`src/rtl/buffer_f6_bias_tx.sv`:
```
// ---------------------------------------------------------------------------
// buffer_f6_bias_tx
//
// Transmitter for the F6 bias stream. A start pulse makes the block read NUM
// consecutive bias words (ADDR_BASE .. ADDR_BASE+NUM-1) from a synchronous
// parameter memory. The words leave in address order on f6_bias_data, each
// one flagged by one f6_bias_en pulse. A stall input can pause the reads.
//
// Ports:
//   i_sclk        clock
//   i_rstn        asynchronous active-low reset
//   i_start       single-cycle start request (ignored while busy)
//   i_hold        downstream stall; stops new reads while high
//   o_rd_en       memory read enable
//   o_rd_addr     memory read address
//   i_rd_data     memory read data, valid the cycle after o_rd_en
//   f6_bias_data  bias word to the F6 bias buffer
//   f6_bias_en    bias word valid, one pulse per word
//   o_busy        transfer in progress
//   o_done        single-cycle pulse after the last word
// ---------------------------------------------------------------------------
`timescale 1ns/1ps

module buffer_f6_bias_tx #(
    parameter int WD        = 8,
    parameter int NUM       = 84,
    parameter int AW        = 7,
    parameter int ADDR_BASE = 0
) (
    input  logic          i_sclk,
    input  logic          i_rstn,
    input  logic          i_start,
    input  logic          i_hold,
    output logic          o_rd_en,
    output logic [AW-1:0] o_rd_addr,
    input  logic [WD-1:0] i_rd_data,
    output logic [WD-1:0] f6_bias_data,
    output logic          f6_bias_en,
    output logic          o_busy,
    output logic          o_done
);

    localparam int CW = $clog2(NUM + 1);
    localparam logic [CW-1:0] CNT_LAST = CW'(NUM - 1);
    localparam logic [AW-1:0] BASE_A   = AW'(ADDR_BASE);

    typedef enum logic [1:0] {
        S_IDLE,
        S_ISSUE,
        S_DRAIN,
        S_DONE
    } state_t;

    state_t         state_q,     state_d;
    logic [CW-1:0]  cnt_q,       cnt_d;
    logic           rd_en_q,     rd_en_d;
    logic [AW-1:0]  rd_addr_q,   rd_addr_d;
    logic           rd_en_p1_q,  rd_en_p1_d;
    logic           bias_en_q,   bias_en_d;
    logic [WD-1:0]  bias_data_q, bias_data_d;
    logic           busy_q,      busy_d;
    logic           done_q,      done_d;

    always_comb begin
        state_d     = state_q;
        cnt_d       = cnt_q;
        rd_en_d     = 1'b0;
        rd_addr_d   = rd_addr_q;
        done_d      = 1'b0;

        case (state_q)
            // The first read is issued straight from IDLE so that o_rd_en
            // rises in the cycle right after the start is sampled.
            S_IDLE, S_ISSUE: begin
                if (state_q == S_ISSUE || i_start) begin
                    state_d = S_ISSUE;
                    if (!i_hold) begin
                        rd_en_d   = 1'b1;
                        rd_addr_d = BASE_A + AW'(cnt_q);
                        if (cnt_q == CNT_LAST) begin
                            cnt_d   = '0;
                            state_d = S_DRAIN;
                        end else begin
                            cnt_d = cnt_q + CW'(1);
                        end
                    end
                end
            end
            // Once both pipeline stages are empty, the last word is on the
            // output in this cycle; o_done follows in the next one.
            S_DRAIN: begin
                if (!rd_en_q && !rd_en_p1_q) begin
                    state_d = S_DONE;
                    done_d  = 1'b1;
                end
            end
            S_DONE: begin
                state_d = S_IDLE;
            end
            default: begin
                state_d = S_IDLE;
            end
        endcase

        busy_d = (state_d != S_IDLE);

        // Read data arrives one cycle after o_rd_en; capture it then and
        // flag it valid one cycle later. The word holds while no new one arrives.
        rd_en_p1_d  = rd_en_q;
        bias_en_d   = rd_en_p1_q;
        bias_data_d = rd_en_p1_q ? i_rd_data : bias_data_q;
    end

    always_ff @(posedge i_sclk or negedge i_rstn) begin
        if (!i_rstn) begin
            state_q     <= S_IDLE;
            cnt_q       <= '0;
            rd_en_q     <= 1'b0;
            rd_addr_q   <= BASE_A;
            rd_en_p1_q  <= 1'b0;
            bias_en_q   <= 1'b0;
            bias_data_q <= '0;
            busy_q      <= 1'b0;
            done_q      <= 1'b0;
        end else begin
            state_q     <= state_d;
            cnt_q       <= cnt_d;
            rd_en_q     <= rd_en_d;
            rd_addr_q   <= rd_addr_d;
            rd_en_p1_q  <= rd_en_p1_d;
            bias_en_q   <= bias_en_d;
            bias_data_q <= bias_data_d;
            busy_q      <= busy_d;
            done_q      <= done_d;
        end
    end

    assign o_rd_en      = rd_en_q;
    assign o_rd_addr    = rd_addr_q;
    assign f6_bias_en   = bias_en_q;
    assign f6_bias_data = bias_data_q;
    assign o_busy       = busy_q;
    assign o_done       = done_q;

endmodule

```
`config.mk`:
```
export PLATFORM = ihp-sg13g2
export DESIGN_NAME = buffer_f6_bias_tx
export DESIGN_NICKNAME = d
export VERILOG_FILES = /design/src/rtl/buffer_f6_bias_tx.sv
export SDC_FILE = /design/constraint.sdc
export NUM_CORES = 1
export LEC_CHECK = 0
export BUFFER_PORTS_ARGS = -buffer_cell sg13g2_buf_2
export CELL_PAD_IN_SITES_DETAIL_PLACEMENT = 0
export CELL_PAD_IN_SITES_GLOBAL_PLACEMENT = 2
export CORE_MARGIN = 20
export CORE_UTILIZATION = 40
export DETAILED_ROUTE_END_ITERATION = 6
export PLACE_DENSITY = 0.95
export SLEW_MARGIN = 20
export SYNTH_ARGS = -nofsm -noshare
export SYNTH_HDL_FRONTEND = slang
export SYNTH_SLANG_ARGS = --single-unit
```
`constraint.sdc`:
```
create_clock -name i_sclk -period 1.36 [get_ports i_sclk]
set_input_delay 0.136 -clock i_sclk [delete_from_list [all_inputs] [get_ports i_sclk]]
set_output_delay 0.136 -clock i_sclk [all_outputs]
set_load 0.1 [all_outputs]
```
==> results.sh, run 1 <==
export IMPL_final_setup_skew_ns=0.00617
export IMPL_relSlewSlack_pct=90.5
export IMPL_ys_ff_latch=29
export IMPL_cp_cell_sequence="or2_2 -> or2_1 -> buf_2 -> nor2_1 -> nor2_1"
export IMPL_worstHoldPathType="in -> reg"
export IMPL_final_nets=140
export IMPL_cap_violations=0
export IMPL_slowest_delay_ns=0.21
export IMPL_antenna_left=0
export IMPL_r2r_start="state_q[1]"
export IMPL_cts_buffers=9
export IMPL_overflow=0
export IMPL_cp_num_buf_inv=1
export IMPL_grt_pass1_wl_mm=5.13
export IMPL_slew_viol_final=0
export IMPL_ys_top_cells_by_area="dfrbpq_1, mux2_1, xnor2_1"
export IMPL_cp_max_fo=8
export IMPL_grt_usage_pct=3.95
export IMPL_first_pass_iters=4
export IMPL_critPathKind="reg -> reg"
export IMPL_dpl_cell_count=117
export IMPL_synth_top_flop_cell="dfrbpq_1"
export IMPL_gp_congestion=0.483
export IMPL_path_delay_family="simple AND/OR/NAND/NOR gates"
export IMPL_antenna_found_initial=0
export IMPL_detail_route_wl_per_cell_um=26.0
export IMPL_rsz0062_at_grt="no"
export IMPL_cts_reportedPaths_clkPinSlew_ns=0.04
export IMPL_drc_errors=0
export IMPL_io_buffers=30
export IMPL_netlist_top_cells_count="dfrbpq_1, mux2_1, xnor2_1"
export IMPL_report_final_hold_viol_count=0
export IMPL_drive_gt1_share_pct=34.1
export IMPL_start_util_pct=42.8
export IMPL_setup_viol=0
export IMPL_ir_worst_vdd_uv=3720
export IMPL_worst_slack_ns=0.367
export IMPL_powerDensity_nw_per_um2=1110
export IMPL_p_leak_nw=162
export IMPL_wl_mm=3.35
export IMPL_dpl_worst_slack_ns=0.362
export IMPL_avgViaCountPerCell=5.67
export IMPL_synthCells=83
export IMPL_area_delta_synth_final_pct=20.7
export IMPL_cts_buffer_depth=2
export IMPL_vias=732
export IMPL_outcome="completed"
export IMPL_crit_slowest_cell="dfrbpq_1"
export IMPL_setup_tns_ns=0
export IMPL_num_antenna_cells=0
export IMPL_cts_hold_buf=0
export IMPL_fanout_violations=0
export IMPL_start_kind="register"
export IMPL_required_ns=1.45
export IMPL_synthesis_area_sq_um=2100
export IMPL_cts_sinks=29
export IMPL_tapCellCount=0
export IMPL_synth_most_common_cell="dfrbpq_1"
export IMPL_yosysTopAreaCell="dfrbpq_1"
export IMPL_cts_root_buf="buf_4"
export IMPL_worstHoldStart="i_rd_data[0]"
export IMPL_hpwlAfterDp_mm=2.59
export IMPL_crit_path_end_kind="register"
export IMPL_drtIter0Drc=28
export IMPL_fin_crit_sh_pct=73.0
export IMPL_rows=18
export IMPL_clk_latency_ns=0.21
export IMPL_stdcell_count=129
export IMPL_cp_arrival_ns=1.08
export IMPL_seq_area_frac_synth_pct=67.8
export IMPL_grt_max_degree=9
export IMPL_die_area_sq_um=12600
export IMPL_crit_top_cell="nor2_1"
export IMPL_num_fill_cells=275
export IMPL_htreeDepth=3
export IMPL_netlist_area_leader_share_pct=67.8
export IMPL_syn_num_nets=95
export IMPL_yosysWarnings=1
export IMPL_tightest_slew_ns=0.237
export IMPL_avgSynthCellArea_sq_um=25.2
export IMPL_core_sq_um=4900
export IMPL_grt_pass1_vias=798
export IMPL_die_y_um=112
export IMPL_fmax_mhz=1010
export IMPL_period_minus_slack_ns=0.993
export IMPL_cts_setup_buffers=0
export IMPL_synth_cell_types=21
export IMPL_ios=31
export IMPL_die_x_um=112
export IMPL_crit_start="state_q[1]"
export IMPL_cts_tree="built"
export IMPL_cts_resized=0
## logic make-up after synthesis
logic type             Yosys count  synth area share [%]
AO/OA/AOI/OAI                    4                  1.73
XOR/XNOR                         7                  4.85
buffers and inverters            4                  2.60
flip-flops                      29                  67.8
multiplexers                    14                  12.1
AND/OR/NAND/NOR                 25                  10.9
## state kept, by name, summed over array words and instances (netlist names)
register	flops
o_rd_en	1
f6_bias_data	8
f6_bias_en	1
o_rd_addr	7
bias_en_d	1
cnt_q	7
state_q	2
o_busy	1
o_done	1
## power by group
group          switching, mW  internal (mW)
Clock                  0.199          0.248
Combinational          0.566          0.210
Sequential             0.126           1.46
Total                  0.892           1.92
## metal layers
layer	share of wire, %	GRT usage (%)	vias to the layer above	wire, um
Metal5	0.45	0	-	15
Metal4	0.39	0	2	13
Metal3	50	7.07	6	1680
Metal2	49	8.95	323	1640
Metal1	-	-	401	-
## worst paths after layout
path	endpoint	slack (ns)	cells past startpoint
hold reg to reg	bias_en_d	0.22	0
max in group asynchronous	bias_en_d	0.91	2
hold / removal	f6_bias_data[0]	0.12	2
min in group asynchronous	cnt_q[5]	0.14	1
setup reg to reg	cnt_q[2]	0.37	5
setup / recovery	cnt_q[2]	0.37	5
## per-stage QoR
stage	power (mW)	hold WS (ns)	cell area, sq um	utilization (%)
after floorplan	2.20	0.191	2100	-
after global placement	2.38	0.209	2380	48.6
after detailed placement	2.38	0.208	2380	48.6
after CTS	2.84	0.118	2530	51.6
after global routing	2.92	0.106	2530	51.6
final	2.81	0.123	2530	51.6
## layout by cell type, fill, tap and decap left out, types with 2 or more instances in the layout
cell      instances
buf_2            31
dfrbpq_1         29
mux2_1           14
buf_4             9
xnor2_1           6
nor2_1            5
buf_1             5
nor3_1            4
nand3_1           4
inv_1             4
nand2b_1          3
o21ai_1           3
nor4_1            2
nand2_1           2
## final cells by class
type | count | area [sq um] | area share [%]
clock buffer | 9 | 131 | 5.17
clock inverter | 3 | 16.3 | 0.646
inverter | 2 | 23.6 | 0.933
multi-input combinational | 50 | 621 | 24.5
sequential | 29 | 1420 | 56.2
timing repair buffer | 36 | 318 | 12.6
## worst reg2reg max path, stage delays in order, from the launching register on
cell and delay [ns]:
dfrbpq_1 0.21, or2_2 0.17, or2_1 0.13, buf_2 0.16
nor2_1 0.13, nor2_1 0.06
Note: power is estimated with default switching activity, not from simulation.
==> run 2, diff against run 1 <==
--- a/config.mk
+++ b/config.mk
@@ -9,9 +9,9 @@
 export CELL_PAD_IN_SITES_DETAIL_PLACEMENT = 0
 export CELL_PAD_IN_SITES_GLOBAL_PLACEMENT = 2
 export CORE_MARGIN = 20
-export CORE_UTILIZATION = 40
+export CORE_UTILIZATION = 37
 export DETAILED_ROUTE_END_ITERATION = 6
-export PLACE_DENSITY = 0.95
+export PLACE_DENSITY = 0.92
 export SLEW_MARGIN = 20
 export SYNTH_ARGS = -nofsm -noshare
 export SYNTH_HDL_FRONTEND = slang
==> constraint.sdc (replaced) <==
create_clock -name i_sclk -period 1 [get_ports i_sclk]
set_input_delay 0.1 -clock i_sclk [delete_from_list [all_inputs] [get_ports i_sclk]]
set_output_delay 0.1 -clock i_sclk [all_outputs]
set_load 0.1 [all_outputs]
==> results.sh, run 2 (synthesis gave the netlist of run 1 again) <==
export IMPL_min_to="o_busy"
export IMPL_relSlewSlack_pct=90.9
export IMPL_cts_sinks=29
export IMPL_cp_arrival_ns=1.01
export IMPL_worstHoldStart="i_start"
export IMPL_final_cell_mix="buf_2, dfrbpq_1, mux2_1, buf_4, buf_1"
export IMPL_grt_pass1_wl_mm=5.28
export IMPL_largest_reg_flops=8
export IMPL_cts_buffer_depth=2
export IMPL_ff2ff_path_depth=4
export IMPL_final_setup_skew_ns=0.00261
export IMPL_report_final_hold_viol_count=0
export IMPL_critPathKind="reg -> reg"
export IMPL_cts_root_buf="buf_4"
export IMPL_drtIter0Drc=43
export IMPL_wl_mm=3.38
export IMPL_start_kind="register"
export IMPL_worst_path_stages=4
export IMPL_num_antenna_cells=0
export IMPL_postLayoutCoreUtil_pct=47.5
export IMPL_setup_viol=0
export IMPL_period_minus_slack_ns=0.921
export IMPL_tightest_slew_ns=0.227
export IMPL_cts_setup_buffers=0
export IMPL_outcome="completed"
export IMPL_cts_hold_buf=0
export IMPL_antenna_found_initial=0
export IMPL_final_nets=143
export IMPL_cts_reportedPaths_clkPinSlew_ns=0.04
export IMPL_clk_latency_ns=0.21
export IMPL_grt_pass1_vias=834
export IMPL_first_pass_iters=4
export IMPL_powerDensity_nw_per_um2=1500
export IMPL_overflow=0
export IMPL_worstReg2RegEnd="o_rd_addr[4]"
export IMPL_antenna_left=0
export IMPL_io_buffers=30
export IMPL_dpl_worst_slack_ns=0.0916
export IMPL_grt_usage_pct=3.82
export IMPL_r2r_slack_ns=0.08
export IMPL_cts_tree="built"
export IMPL_rsz0062_at_grt="no"
export IMPL_dpl_cell_count=120
export IMPL_ir_worst_vdd_uv=7540
export IMPL_num_fill_cells=312
export IMPL_worstHoldPathType="in -> reg"
export IMPL_vias=742
export IMPL_avgViaCountPerCell=5.62
export IMPL_ios=31
export IMPL_cp_num_buf_inv=1
export IMPL_worst_slack_ns=0.0788
export IMPL_die_area_sq_um=13300
export IMPL_path_delay_family="simple AND/OR/NAND/NOR gates"
export IMPL_p_leak_nw=191
export IMPL_die_y_um=115
export IMPL_grt_max_degree=9
export IMPL_crit_slowest_cell="dfrbpq_1"
export IMPL_hpwlAfterDp_mm=2.70
export IMPL_gp_congestion=0.568
export IMPL_cp_cell_sequence="nor2_2 -> or2_1 -> buf_1 -> mux2_1"
export IMPL_setup_tns_ns=0
export IMPL_start_util_pct=39.0
export IMPL_tapCellCount=0
export IMPL_drc_errors=0
export IMPL_area_delta_synth_final_pct=21.8
export IMPL_fmax_mhz=1090
export IMPL_drive_gt1_share_pct=34.1
export IMPL_mostFrequentLayoutCell="buf_2"
export IMPL_r2r_start="state_q[0]"
export IMPL_required_ns=1.09
export IMPL_detail_route_wl_per_cell_um=25.6
export IMPL_cp_max_fo=6
export IMPL_slew_viol_final=0
export IMPL_cts_buffers=9
export IMPL_hold_depth=3
export IMPL_fin_crit_sh_pct=92.1
export IMPL_cap_violations=0
export IMPL_stdcell_count=132
export IMPL_die_x_um=115
export IMPL_core_sq_um=5380
export IMPL_crit_path_end_kind="register"
export IMPL_rows=19
export IMPL_htreeDepth=3
export IMPL_fanout_violations=0
export IMPL_cts_resized=0
export IMPL_slowest_delay_ns=0.20
run 2: worst min-delay path: stages:
cell	delay [ns]
buf_2	0.06
nor3_1	0.03
a21oi_1	0.03
run 2: worst max path at each step:
stage | start | end | slack (ns)
after global routing | state_q[0] | o_rd_addr[4] | 0.02
after detailed placement | state_q[0] | o_rd_addr[4] | 0.09
after global placement | state_q[0] | o_rd_addr[3] | 0.09
final | state_q[0] | o_rd_addr[4] | 0.08
after floorplan | state_q[1] | cnt_q[1] | 0.17
after CTS | state_q[0] | o_rd_addr[4] | 0.08
run 2: area by class of cell:
class | count | area, sq um | share of cell area [%]
clock buffers | 9 | 131 | 5.12
repair buffers | 39 | 341 | 13.4
multi-input cells | 50 | 621 | 24.3
flip-flops and latches | 29 | 1420 | 55.7
inverters | 2 | 23.6 | 0.924
clock inverters | 3 | 16.3 | 0.640
run 2: metrics by stage:
stage / hold WS, ns / instance area [sq um] / power, mW
final: 0.0800 / 2550 / 3.82
after global routing: 0.0637 / 2550 / 3.97
after CTS: 0.0746 / 2550 / 3.86
after detailed placement: 0.216 / 2410 / 3.25
after global placement: 0.212 / 2410 / 3.24
after floorplan: 0.191 / 2100 / 2.99
run 2: where the power goes:
group          internal (mW)  switching [mW]
clock                  0.337           0.258
sequential              1.98           0.165
combinational          0.293           0.787
run 2: per-layer routing:
layer,routed length [um],GRT usage (%)
Metal2,1620,8.53
Metal5,0,0
Metal4,0,0
Metal3,1760,6.93
==> run 3, diff against run 2 <==
==> constraint.sdc (replaced) <==
create_clock -name i_sclk -period 0.9 [get_ports i_sclk]
set_input_delay 0.09 -clock i_sclk [delete_from_list [all_inputs] [get_ports i_sclk]]
set_output_delay 0.09 -clock i_sclk [all_outputs]
set_load 0.1 [all_outputs]
==> results.sh, run 3 (synthesis gave the netlist of run 1 again) <==
export IMPL_drive_gt1_share_pct=32.6
export IMPL_final_cell_mix="buf_2, dfrbpq_1, buf_1, mux2_1, buf_4"
export IMPL_first_pass_iters=3
export IMPL_cp_arrival_ns=0.98
export IMPL_detail_route_wl_per_cell_um=25.3
export IMPL_grt_max_degree=9
export IMPL_area_delta_synth_final_pct=27.3
export IMPL_fanout_violations=0
export IMPL_grt_pass1_vias=862
export IMPL_die_area_sq_um=13300
export IMPL_num_fill_cells=307
export IMPL_antenna_found_initial=0
export IMPL_rows=19
export IMPL_vias=798
export IMPL_clk_latency_ns=0.21
export IMPL_place_area_sq_um=2450
export IMPL_cts_tree="built"
export IMPL_crit_end="cnt_q[5]"
export IMPL_dpl_worst_slack_ns=0.0151
export IMPL_relSlewSlack_pct=91.2
export IMPL_overflow=0
export IMPL_mostFrequentLayoutCell="buf_2"
export IMPL_r2r_start="state_q[1]"
export IMPL_fmax_mhz=1130
export IMPL_cap_violations=0
export IMPL_worstHoldPathType="in -> reg"
export IMPL_die_y_um=115
export IMPL_avgViaCountPerCell=5.54
export IMPL_cts_hold_buf=0
export IMPL_crit_start="state_q[1]"
export IMPL_ir_worst_vdd_uv=9760
export IMPL_final_setup_skew_ns=0.00295
export IMPL_critPathKind="reg -> reg"
export IMPL_start_util_pct=39.0
export IMPL_ios=31
export IMPL_core_sq_um=5380
export IMPL_slew_viol_final=0
export IMPL_cts_sinks=29
export IMPL_largest_reg_flops=8
export IMPL_tapCellCount=0
export IMPL_r2r_slack_ns=0.02
export IMPL_fin_area_sq_um=2670
export IMPL_cts_buffers=9
export IMPL_tightest_slew_ns=0.222
export IMPL_antenna_left=0
export IMPL_cts_reportedPaths_clkPinSlew_ns=0.04
export IMPL_period_minus_slack_ns=0.881
export IMPL_outcome="completed"
export IMPL_cts_root_buf="buf_4"
export IMPL_ff2ff_path_depth=5
export IMPL_grt_pass1_wl_mm=5.72
export IMPL_cts_buffer_depth=2
export IMPL_p_leak_nw=185
export IMPL_crit_path_end_kind="register"
export IMPL_num_antenna_cells=0
export IMPL_drc_errors=0
export IMPL_fin_crit_sh_pct=97.9
export IMPL_rsz0062_at_grt="yes"
export IMPL_setup_tns_ns=0
export IMPL_final_nets=155
export IMPL_grt_usage_pct=4.10
export IMPL_worst_slack_ns=0.0189
export IMPL_cp_max_fo=3
export IMPL_setup_viol=0
export IMPL_io_buffers=30
export IMPL_report_final_hold_viol_count=0
export IMPL_die_x_um=115
export IMPL_wl_mm=3.64
export IMPL_powerDensity_nw_per_um2=1620
export IMPL_start_kind="register"
export IMPL_required_ns=1.00
export IMPL_gp_congestion=0.572
export IMPL_hpwlAfterDp_mm=2.84
export IMPL_worstReg2RegEnd="cnt_q[5]"
export IMPL_htreeDepth=3
export IMPL_drtIter0Drc=48
-- run 3: how the worst min path moves through the flow --
stage / start / end / slack, ns / cells past startpoint
detailed placement: o_rd_en / bias_en_d / 0.22 / 0
CTS: i_rd_data[4] / f6_bias_data[4] / 0.06 / 2
floorplan: i_rstn / bias_en_d / 0.19 / 0
global route: i_rd_data[6] / f6_bias_data[6] / 0.05 / 2
finish: i_rd_data[4] / f6_bias_data[4] / 0.07 / 2
global placement: o_rd_en / bias_en_d / 0.22 / 0
-- run 3: power by group --
part | internal (mW) | switching (mW)
registers | 2.20 | 0.165
clock network | 0.375 | 0.311
logic | 0.357 | 0.914
-- run 3: layer usage --
| layer | vias up | share of wire [%] | track usage [%] | wire, um |
|---|---|---|---|---|
| Metal5 | - | 0 | 0 | 0 |
| Metal4 | 0 | 0 | 0 | 0 |
| Metal3 | 0 | 50 | 7.38 | 1840 |
| Metal2 | 369 | 50 | 9.20 | 1800 |
| Metal1 | 429 | - | - | - |
-- run 3: stage by stage --
stage	hold WS, ns	cells	utilization, %	total power [mW]
floorplan	0.187	83	-	3.32
global placement	0.215	125	45.5	3.64
detailed placement	0.218	125	45.5	3.66
CTS	0.0600	137	48.3	4.35
global route	0.0473	144	49.6	4.51
finish	0.0691	144	49.6	4.32
-- run 3: critical path, cell delays in order (launching register included) --
cell	delay (ns)
dfrbpq_1	0.18
or2_2	0.14
buf_1	0.08
nor3_1	0.14
nand3_1	0.13
xnor2_1	0.10
-- run 3: area by class of cell --
class / count / area, sq um / share of cell area (%)
inverter: 2 / 23.6 / 0.884
sequential: 29 / 1420 / 53.3
clock inverter: 3 / 16.3 / 0.612
clock buffer: 9 / 131 / 4.90
multi-input combinational: 50 / 631 / 23.7
timing repair buffer: 51 / 445 / 16.7
-- run 3: timing repair --
action	CTS	global route
endpoints found under the setup margin	1	10
setup buffers	0	7
gates resized for setup	1	2
pin swaps	0	3
